===== config.mk =====
export PLATFORM = ihp-sg13g2
export DESIGN_NAME = spi_tx_flat
export DESIGN_NICKNAME = d
export VERILOG_FILES = /design/src/rtl/spi_tx_if.sv /design/src/rtl/spi_tx.sv /design/src/flat_wrapper.sv
export SDC_FILE = /design/constraint.sdc
export NUM_CORES = 1
export LEC_CHECK = 0
export ABC_AREA = 0
export BUFFER_PORTS_ARGS = -buffer_cell sg13g2_buf_2
export CORE_MARGIN = 25
export CORE_UTILIZATION = 30
export DETAILED_ROUTE_END_ITERATION = 6
export HOLD_SLACK_MARGIN = 0.05
export PLACE_DENSITY = 0.51
export SLEW_MARGIN = 20
export SYNTH_ARGS = -nofsm -noshare
export SYNTH_HDL_FRONTEND = slang
export SYNTH_SLANG_ARGS = --single-unit

===== constraint.sdc =====
create_clock -name clk -period 2.05 [get_ports clk]
set_input_delay 0.1025 -clock clk [delete_from_list [all_inputs] [get_ports clk]]
set_output_delay 0.1025 -clock clk [all_outputs]
set_load 0.01 [all_outputs]

===== src/rtl/spi_tx_if.sv =====
`default_nettype none
// ============================================================================
//  Module      : spi_tx_if
//  Description : Handshake and serial-link bundle for spi_tx.
//                i_pdin  - parallel byte to transmit (sampled on load accept)
//                i_load  - one-cycle start strobe
//                o_sclk  - serial clock, idle low
//                o_mosi  - serial data, MSB first
//                o_stb   - latch strobe after the 8th bit
//                o_busy  - transfer in progress
//                o_done  - one-cycle completion pulse
//                Names carry the direction seen from the transmitter (slave).
//  Revision    : 1.0 - initial release
// ============================================================================
interface spi_tx_if;
    logic [7:0] i_pdin;
    logic       i_load;
    logic       o_sclk;
    logic       o_mosi;
    logic       o_stb;
    logic       o_busy;
    logic       o_done;

    modport master (
        output i_pdin, i_load,
        input  o_sclk, o_mosi, o_stb, o_busy, o_done
    );

    modport slave (
        input  i_pdin, i_load,
        output o_sclk, o_mosi, o_stb, o_busy, o_done
    );
endinterface
`default_nettype wire


===== src/rtl/spi_tx.sv =====
`default_nettype none
// ============================================================================
//  Module      : spi_tx
//  Description : Byte-wide serial transmitter for the front-panel shift
//                register link. Sends i_pdin MSB first on o_mosi with o_sclk
//                (idle low, CLKDIV clk cycles per half period), then raises
//                o_stb for one half period so the far end latches the byte.
//  Ports       : clk  - system clock, rising edge
//                rst  - asynchronous active-high reset
//                bus  - spi_tx_if.slave (i_pdin, i_load, o_sclk, o_mosi,
//                       o_stb, o_busy, o_done)
//  Parameters  : CLKDIV - o_sclk half period in clk cycles, 1..255
//  Revision    : 1.0 - initial release
// ============================================================================
module spi_tx #(
    parameter int CLKDIV = 4
) (
    input  wire logic clk,
    input  wire logic rst,
    spi_tx_if.slave   bus
);

    localparam logic [7:0] C_HALF_LAST = 8'(CLKDIV - 1);

    typedef enum logic [1:0] {
        S_IDLE  = 2'd0,
        S_LOW   = 2'd1,
        S_HIGH  = 2'd2,
        S_LATCH = 2'd3
    } state_t;

    state_t     r_state;
    logic [7:0] r_sr;      // r_sr[7] is the bit currently on o_mosi
    logic [7:0] r_half;
    logic [2:0] r_bit;
    logic       r_sclk;
    logic       r_stb;
    logic       r_busy;
    logic       r_done;

    wire logic  w_half_end;
    assign w_half_end = (r_half == C_HALF_LAST);

    always_ff @(posedge clk or posedge rst) begin
        if (rst) begin
            r_state <= S_IDLE;
            r_sr    <= 8'h00;
            r_half  <= 8'd0;
            r_bit   <= 3'd0;
            r_sclk  <= 1'b0;
            r_stb   <= 1'b0;
            r_busy  <= 1'b0;
            r_done  <= 1'b0;
        end else begin
            r_done <= 1'b0;
            case (r_state)
                S_IDLE: begin
                    if (bus.i_load) begin
                        r_sr    <= bus.i_pdin;
                        r_half  <= 8'd0;
                        r_bit   <= 3'd0;
                        r_busy  <= 1'b1;
                        r_state <= S_LOW;
                    end
                end
                S_LOW: begin
                    if (w_half_end) begin
                        r_half  <= 8'd0;
                        r_sclk  <= 1'b1;
                        r_state <= S_HIGH;
                    end else begin
                        r_half <= r_half + 8'd1;
                    end
                end
                S_HIGH: begin
                    if (w_half_end) begin
                        r_half <= 8'd0;
                        r_sclk <= 1'b0;
                        if (r_bit != 3'd7) begin
                            // Shift on the falling edge so data is settled a
                            // full half period before the next rising edge.
                            r_sr    <= {r_sr[6:0], 1'b0};
                            r_bit   <= r_bit + 3'd1;
                            r_state <= S_LOW;
                        end else begin
                            // Clearing the register forces o_mosi low while
                            // the strobe is up and leaves it low in idle.
                            r_sr    <= 8'h00;
                            r_stb   <= 1'b1;
                            r_state <= S_LATCH;
                        end
                    end else begin
                        r_half <= r_half + 8'd1;
                    end
                end
                S_LATCH: begin
                    if (w_half_end) begin
                        r_half  <= 8'd0;
                        r_stb   <= 1'b0;
                        r_busy  <= 1'b0;
                        r_done  <= 1'b1;
                        r_state <= S_IDLE;
                    end else begin
                        r_half <= r_half + 8'd1;
                    end
                end
                default: r_state <= S_IDLE;
            endcase
        end
    end

    assign bus.o_sclk = r_sclk;
    assign bus.o_mosi = r_sr[7];
    assign bus.o_stb  = r_stb;
    assign bus.o_busy = r_busy;
    assign bus.o_done = r_done;

endmodule
`default_nettype wire

===== src/flat_wrapper.sv =====
// flat-port wrapper written by rule: the top's interface ports become plain ports
module spi_tx_flat 
#(
    parameter int CLKDIV = 4
)
  (clk, rst, bus_i_pdin, bus_i_load, bus_o_sclk, bus_o_mosi, bus_o_stb, bus_o_busy, bus_o_done);
  spi_tx_if bus_i ();
  input  wire logic clk;
  input  wire logic rst;
  input wire logic [$bits(bus_i.i_pdin)-1:0] bus_i_pdin;
  input wire logic [$bits(bus_i.i_load)-1:0] bus_i_load;
  output wire logic [$bits(bus_i.o_sclk)-1:0] bus_o_sclk;
  output wire logic [$bits(bus_i.o_mosi)-1:0] bus_o_mosi;
  output wire logic [$bits(bus_i.o_stb)-1:0] bus_o_stb;
  output wire logic [$bits(bus_i.o_busy)-1:0] bus_o_busy;
  output wire logic [$bits(bus_i.o_done)-1:0] bus_o_done;
  assign bus_i.i_pdin = bus_i_pdin;
  assign bus_i.i_load = bus_i_load;
  assign bus_o_sclk = bus_i.o_sclk;
  assign bus_o_mosi = bus_i.o_mosi;
  assign bus_o_stb = bus_i.o_stb;
  assign bus_o_busy = bus_i.o_busy;
  assign bus_o_done = bus_i.o_done;
  spi_tx #(.CLKDIV(CLKDIV)) u_core (.clk(clk), .rst(rst), .bus(bus_i));
endmodule

==> results_dict.tcl, run 1 <==
set metrics [dict create \
    ys_warn_count 1 \
    synth_cells 129 \
    cts_tree "built" \
    fin_crit_sh_pct 73.6 \
    drv_fanout 0 \
    ff2ff_path_depth 5 \
    cts_setup_buffers 0 \
    final_common_cell "dfrbpq_1" \
    critPathKind "reg2reg" \
    clkSlewWorstSetupHoldPaths_ns 0.05 \
    timing.hold.ws_ns 0.0753 \
    multi_input_area_um2 907 \
    die_h_um 136 \
    cts_resized 0 \
    vias_per_cell 6.12 \
    synth_top_area_cell "dfrbpq_1" \
    cp.required_ns 2.13 \
    initial_core_util_pct 31.4 \
    p_leak_nw 297 \
    r2r-start "u_core.r_half[4]" \
    gp_congestion 0.449 \
    period_minus_slack_ns 1.51 \
    num_rows 22 \
    worst_slew_pin_slew_ns 0.339 \
    powerDensity_nw_per_um2 609 \
    cts-htree-levels 2 \
    vias 954 \
    finalPower_mw 1.51 \
    layout-drive-gt1-share_pct 14.1 \
    hold_path.class "in2reg" \
    port_buffers 15 \
    dr.pass1.iters 4 \
    antenna_cells 0 \
    maxCapViolations 0 \
    avgSynthCellArea_um2 17.3 \
    ys_seq_elements 25 \
    netlist_area_um2 2230 \
    worst_slack_ns 0.541 \
    die_x_um 136 \
    end_kind "flip-flop" \
    synth_top_area_share_pct 54.9 \
    dp_slack_ns 0.547 \
    slew_headroom_pct 86.5 \
    cts.sinks 25 \
    coreArea_um2 7110 \
    numCtsBuffers 5 \
    fmax_mhz 663 \
    syn-num-nets 140 \
    grt_pass1_wl_um 5850 \
    drc 0 \
    report.final.hold_viol_count 0 \
    avgRoutedWirePerCell_um 23.8 \
    clkLatencyLatePin_ns 0.19 \
    area_growth_pct 10.9 \
    antenna_found_initial 0 \
    dieArea_um2 18600 \
    hold_depth 3 \
    r2r_slack_ns 0.54 \
    rsz0062_at_grt "no" \
    hold_end "u_core.r_sr[0]" \
    hold_buffers 0 \
    taps 0 \
    setup_violations 0 \
    fillCellCount 474 \
    drt_iter0_drc 39 \
    fin_util_pct 34.8 \
    routed_wl_um 3710 \
    worstPathMaxFanout 7 \
    grt_max_degree 9 \
    yosysSeqAreaShare_pct 54.9 \
    grt-ovfl-total 0 \
    ff_latch_area_um2 1220 \
    layout.nets 166 \
    pin_count 16 \
    grt_usage_pct 2.90 \
    cts-root-buf "buf_4" \
    clock_path_buffers 2 \
    finalMaxSlewViolations 0 \
    ys_top_cells_by_area "dfrbpq_1 55%, o21ai_1 8.5%, nand2_1 6.8%, mux2_1 6.5%, nand3_1 3.7%" \
    arrival_ns 1.59 \
    crit_path_start_kind "flip-flop" \
    min_from "bus_i_pdin[0]" \
    layout_common_cells "25 x dfrbpq_1, 21 x nand2_1, 21 x o21ai_1" \
    yosysUniqueCellTypes 23 \
    finClkSkew_ns 0.00193 \
    place_hpwl_um 2860 \
    status "complete, no violations" \
    crit_start "u_core.r_half[4]" \
    antenna_left 0 \
    ir_worst_vdd_v 0.00214 \
    tns_ns 0 \
    reg2reg_to "u_core.r_sr[4]" \
    first_global_vias 959 \
]
through the flow:
step | cells | cell area, um2
floorplan | 129 | 2230
detailed placement | 148 | 2380
CTS | 156 | 2470
global route | 156 | 2470
global placement | 148 | 2380
finish | 156 | 2470
where the power goes:
group	switching, mW	internal [mW]	total (mW)
registers	0.0740	0.871	0.945
clock network	0.109	0.0946	0.203
logic	0.194	0.164	0.357
state kept, by name, indices dropped and copies added (netlist names):
| name | count |
|---|---|
| u_core.r_sr | 8 |
| u_core.r_half | 8 |
| u_core.bus.o_busy | 1 |
| u_core.r_bit | 3 |
| u_core.bus.o_done | 1 |
| u_core.bus.o_stb | 1 |
| u_core.bus.o_sclk | 1 |
| u_core.r_state | 2 |
worst max-delay path by stage:
| stage | to | slack [ns] | cells past startpoint |
|---|---|---|---|
| finish | u_core.r_sr[4] | 0.54 | 5 |
| global route | u_core.r_sr[5] | 0.43 | 5 |
| CTS | u_core.r_sr[4] | 0.53 | 5 |
| detailed placement | u_core.r_sr[1] | 0.55 | 5 |
| global placement | u_core.r_sr[2] | 0.59 | 5 |
| floorplan | u_core.r_sr[1] | 0.88 | 5 |
final cells by class:
cell class	instances	area share, %
sequential	25	49.5
multi-input combinational	90	36.7
timing repair buffer	25	8.44
clock buffer	5	2.93
inverter	8	1.76
clock inverter	3	0.660
metal layers:
layer   vias to the layer above  routed length [um]  GRT usage, %
Metal3                       10                1570          4.51
Metal4                        0                  60             0
Metal5                        -                   0             0
Metal1                      522                   -             -
Metal2                      422                2080          7.42
worst max-delay path, cell delays in order, from the launching register on:
cell and delay (ns):
dfrbpq_1 0.21, or4_1 0.24, or4_1 0.27, o21ai_1 0.23, buf_1 0.24, mux2_1 0.20
synthesized netlist by cell type:
master / n
a221oi_1: 2
a21o_1: 3
or2_1: 1
a21oi_1: 5
inv_1: 8
nand3_1: 9
nand4_1: 2
mux2_1: 8
nor2_1: 5
o21ai_1: 21
or4_1: 2
dfrbpq_1: 25
buf_2: 2
nand2_1: 21
nor4_2: 1
buf_4: 1
buf_1: 3
nor4_1: 1
and3_1: 2
xor2_1: 1
nor2_2: 1
nor3_1: 2
nand2b_1: 3
kinds of logic (layout without fill, tap and decap cells):
logic type,after synthesis,count (layout),synth area share [%]
XOR/XNOR,1,1,0.651
multiplexers,8,8,6.51
flip-flops,25,25,54.9
AO/OA/AOI/OAI,31,31,13.6
buffers and inverters,14,41,4.39
AND/OR/NAND/NOR,50,50,19.9
No activity file was read; power rests on OpenSTA's default activity.
==> run 2: changes to the inputs <==
Clock period 2.05 ns to 1.5 ns, I/O delays scaled along.
==> run 2 against run 1 <==
  * Sequential power increased by 37%
  * Count of clock-buffer cells in the layout unchanged
  * Fmax increased by 13%
==> results_dict.tcl, run 2 (synthesis results as in run 1) <==
set metrics [dict create \
    status "complete, no violations" \
    finalMaxSlewViolations 0 \
    antenna_cells 0 \
    cts_tree "built" \
    fin_crit_sh_pct 89.1 \
    finClkSkew_ns 0.00140 \
    die_x_um 136 \
    rsz0062_at_grt "no" \
    crit_path_start_kind "flip-flop" \
    r2r_slack_ns 0.16 \
    first_global_vias 1012 \
    port_buffers 15 \
    hold_buffers 1 \
    grt-ovfl-total 0 \
    timing.hold.ws_ns 0.0739 \
    cts.sinks 25 \
    critPathKind "reg2reg" \
    dieArea_um2 18600 \
    grt_usage_pct 2.94 \
    drt_iter0_drc 26 \
    arrival_ns 1.42 \
    drv_fanout 0 \
    report.final.hold_viol_count 0 \
    final_common_cell "dfrbpq_1" \
    worst_slew_pin_slew_ns 0.322 \
    initial_core_util_pct 31.4 \
    pin_count 16 \
    taps 0 \
    coreArea_um2 7110 \
    powerDensity_nw_per_um2 824 \
    clkSlewWorstSetupHoldPaths_ns 0.05 \
    routed_wl_um 3730 \
    slew_headroom_pct 87.2 \
    setup_violations 0 \
    antenna_found_initial 0 \
    place_hpwl_um 2900 \
    cts-htree-levels 2 \
    die_h_um 136 \
    area_growth_pct 12.3 \
    layout_common_cells "25 x dfrbpq_1, 21 x nand2_1, 21 x o21ai_1" \
    p_leak_nw 297 \
    hold_path.class "in2reg" \
    numCtsBuffers 5 \
    grt_max_degree 9 \
    cts_resized 0 \
    grt_pass1_wl_um 6090 \
    ir_worst_vdd_v 0.00614 \
    num_rows 22 \
    maxCapViolations 0 \
    cp.required_ns 1.58 \
    dr.pass1.iters 4 \
    gp_congestion 0.448 \
    clock_path_buffers 2 \
    antenna_left 0 \
    avgRoutedWirePerCell_um 23.4 \
    layout.nets 169 \
    cts-root-buf "buf_4" \
    layout-drive-gt1-share_pct 13.8 \
    worstPathMaxFanout 7 \
    clkLatencyLatePin_ns 0.19 \
    drc 0 \
    period_minus_slack_ns 1.34 \
    largestRegisters "u_core.r_half x8, u_core.r_sr x8, u_core.r_bit x3" \
    cts_setup_buffers 0 \
    fmax_mhz 748 \
    vias_per_cell 6.20 \
    vias 986 \
    fin_util_pct 35.2 \
    tns_ns 0 \
    end_kind "flip-flop" \
]
run 2: worst max-delay path: stages (launching register included):
cell,delay (ns)
dfrbpq_1,0.21
or4_1,0.24
or4_1,0.21
o21ai_1,0.14
buf_1,0.22
mux2_1,0.21
run 2: per-layer routing:
layer	wire [um]	track usage [%]
Metal4	45	0
Metal3	1620	4.53
Metal2	2040	7.60
Metal5	24	0
run 2: power by group:
part	internal (mW)	switching, mW	total (mW)
logic	0.230	0.263	0.493
registers	1.19	0.103	1.29
clock network	0.129	0.148	0.278
total	1.55	0.514	2.06
run 2: through the flow:
| stage | worst slack [ns] | total power [mW] | area [um2] | std cells |
|---|---|---|---|---|
| 3_5_place_dp | 0.156 | 1.80 | 2400 | 150 |
| 5_1_grt | 0.0564 | 2.18 | 2500 | 159 |
| 4_1_cts | 0.150 | 2.08 | 2500 | 159 |
| 3_3_place_gp | 0.208 | 1.79 | 2400 | 150 |
| 6_report | 0.164 | 2.06 | 2500 | 159 |
| 2_1_floorplan | 0.334 | 1.66 | 2230 | 129 |
run 2: layout make-up:
type                    instances  area [um2]
clock buffers                   5        72.6
repair buffers                 28         240
fillers                       465        4600
multi-input cells              90         907
clock inverters                 3        16.3
flip-flops and latches         25        1220
inverters                       8        43.5
run 2: worst paths after layout:
check,start,endpoint,depth (start not counted)
min in group asynchronous,rst,u_core.r_bit[2],2
min,bus_i_load,u_core.r_bit[2],2
max reg2reg,u_core.r_half[4],u_core.r_sr[2],5
min reg2reg,u_core.bus.o_stb,u_core.bus.o_stb,2
max,u_core.r_half[4],u_core.r_sr[2],5
max in group asynchronous,rst,u_core.r_half[5],3
==> run 3: changes to the inputs <==
Settings changed: ABC_AREA 0 to 1, HOLD_SLACK_MARGIN 0.05 to not set.
==> run 3 against run 2 <==
  * Routed wire length is 0.64% lower
  * Via count is 3.8% lower
  * Design area is 4.3% lower
  * Cell count is 1.9% higher
  * Clock power hardly changed
  * First-iteration DRC count is 69% higher
  * Combinational power is 95% lower
  * Sequential power is 32% lower
  * Utilization is 0.95 points lower
  * Critical path depth is 4 higher
  * Sequential share of layout area is 2.2 points higher
==> results_dict.tcl, run 3 <==
set metrics [dict create \
    hold_path.class "in2reg" \
    crit_top_cell "nand2_2" \
    cts-htree-levels 2 \
    yosysSeqAreaShare_pct 56.8 \
    critPathKind "reg2reg" \
    layout-drive-gt1-share_pct 19.8 \
    grt_max_degree 9 \
    path_cells "nand2_2, inv_2, nand2_2, nor2_2, nand2_2, nand2_2, buf_1, nor2_1, a21oi_1" \
    rsz0062_at_grt "no" \
    avgSynthCellArea_um2 16.0 \
    wl_metal4_um 26 \
    ir_worst_vdd_v 0.00225 \
    vias_per_cell 5.86 \
    drt_iter0_drc 44 \
    area_growth_pct 11.0 \
    vias 949 \
    coreArea_um2 6990 \
    critical-path-top-delay-family "simple AND/OR/NAND/NOR gates" \
    dp_slack_ns 0.370 \
    yosysUniqueCellTypes 20 \
    crit_slowest_cell "dfrbpq_1" \
    die_h_um 135 \
    largestRegisters "u_core.r_half x8, u_core.r_sr x8, u_core.r_bit x3" \
    synth_top_area_cell "dfrbpq_1" \
    port_buffers 15 \
    fin_crit_sh_pct 75.9 \
    pin_count 16 \
    maxCapViolations 0 \
    num_rows 22 \
    arrival_ns 1.21 \
    max_stage_delay_ns 0.22 \
    clkLatencyLatePin_ns 0.20 \
    dr.pass1.iters 4 \
    netlist_area_um2 2160 \
    setup_violations 0 \
    dieArea_um2 18200 \
    clkSlewWorstSetupHoldPaths_ns 0.05 \
    syn-num-nets 146 \
    cts-root-buf "buf_4" \
    drc 0 \
    first_global_vias 997 \
    place_hpwl_um 2920 \
    fmax_mhz 878 \
    gp_congestion 0.488 \
    worst_slew_pin_slew_ns 0.237 \
    report.final.hold_viol_count 0 \
    layout_common_cells "25 x dfrbpq_1, 21 x nor2_1, 19 x inv_1" \
    p_leak_nw 294 \
    period_minus_slack_ns 1.14 \
    numCtsBuffers 5 \
    final_common_cell "dfrbpq_1" \
    end_kind "flip-flop" \
    grt-ovfl-total 0 \
    grt_pass1_wl_um 6000 \
    hold_buffers 0 \
    worst-path-buf-inv 2 \
    antenna_left 0 \
    worstPathMaxFanout 8 \
    grt_usage_pct 3.05 \
    worst_slack_ns 0.361 \
    drv_fanout 0 \
    cts_resized 0 \
    timing.hold.ws_ns 0.0440 \
    tns_ns 0 \
    wl_metal2_um 2260 \
    cts_tree "built" \
    initial_core_util_pct 30.9 \
    ys_top_cells_by_area "dfrbpq_1 57%, nor2_1 7.1%, a21oi_1 5.5%, nand2_1 5.0%, inv_1 4.0%" \
    clock_path_buffers 2 \
    antenna_found_initial 0 \
    synth_top_area_share_pct 56.8 \
    wl_metal3_um 1420 \
    cp.required_ns 1.57 \
    powerDensity_nw_per_um2 496 \
    slew_headroom_pct 90.6 \
    crit_path_start_kind "flip-flop" \
    ys_seq_elements 25 \
    yosys-top-cells-count "25 x dfrbpq_1, 21 x nor2_1, 16 x inv_1, 15 x nand2_1, 13 x a21oi_1" \
    finClkSkew_ns 0.00422 \
    cts_setup_buffers 0 \
    antenna_cells 0 \
    top_layer_used "Metal4" \
    die_x_um 135 \
    synth_cells 135 \
    status "complete, no violations" \
    routed_wl_um 3700 \
    avgRoutedWirePerCell_um 22.9 \
    taps 0 \
    finalMaxSlewViolations 0 \
    cts.sinks 25 \
    synth_ff_type "dfrbpq_1" \
    yosysMostFrequentCell "dfrbpq_1" \
    ys_warn_count 1 \
    layout.nets 172 \
]
==> run 3: power breakdown <==
group	switching [mW]	internal (mW)
Sequential	0.00149	0.881
Combinational	0.0151	0.0120
Clock	0.148	0.129
Total	0.165	1.02
==> run 3: logic make-up (layout without fill, tap and decap cells) <==
kind of cell           Yosys count  count (layout)  synth area share [%]
DFF                             25              25                  56.8
buffers and inverters           20              47                  6.31
AOI/OAI and AO/OA               30              30                  13.7
and+or+nand+nor                 60              60                  23.2
==> run 3: layout make-up <==
class,count,area (um2)
clock buffer,5,72.6
clock inverter,3,16.3
fill,466,4590
inverter,19,112
multi-input combinational,90,797
sequential,25,1220
timing repair buffer,20,172
==> run 3: path summary, 6_finish.rpt <==
path	start	to	slack [ns]	cells after the start
max in group asynchronous	rst	u_core.bus.o_sclk	1.08	3
setup / recovery	u_core.r_half[0]	u_core.r_sr[3]	0.36	9
min in group asynchronous	rst	u_core.r_sr[2]	0.12	2
setup reg to reg	u_core.r_half[0]	u_core.r_sr[3]	0.36	9
hold / removal	bus_i_pdin[0]	u_core.r_sr[0]	0.04	3
hold reg to reg	u_core.bus.o_stb	u_core.bus.o_stb	0.29	2
==> run 3: routing by layer <==
layer / vias to the layer above / GRT usage, %
Metal5: - / 0
Metal4: 0 / 0
Metal3: 12 / 4.54
Metal2: 420 / 8.08
Metal1: 517 / -
==> run 3: worst register-to-register path: stages (launching register included) <==
cell	delay, ns
dfrbpq_1	0.22
nand2_2	0.09
inv_2	0.04
nand2_2	0.04
nor2_2	0.14
nand2_2	0.10
nand2_2	0.06
buf_1	0.18
nor2_1	0.07
a21oi_1	0.06
==> run 3: per-stage QoR <==
| step | util (%) | std cells | power, mW | area, um2 |
|---|---|---|---|---|
| global placement | 33.0 | 154 | 0.921 | 2310 |
| CTS | 34.3 | 162 | 1.20 | 2400 |
| global route | 34.3 | 162 | 1.23 | 2400 |
| floorplan | - | 135 | 0.906 | 2160 |
| finish | 34.3 | 162 | 1.19 | 2400 |
| detailed placement | 33.0 | 154 | 0.922 | 2310 |
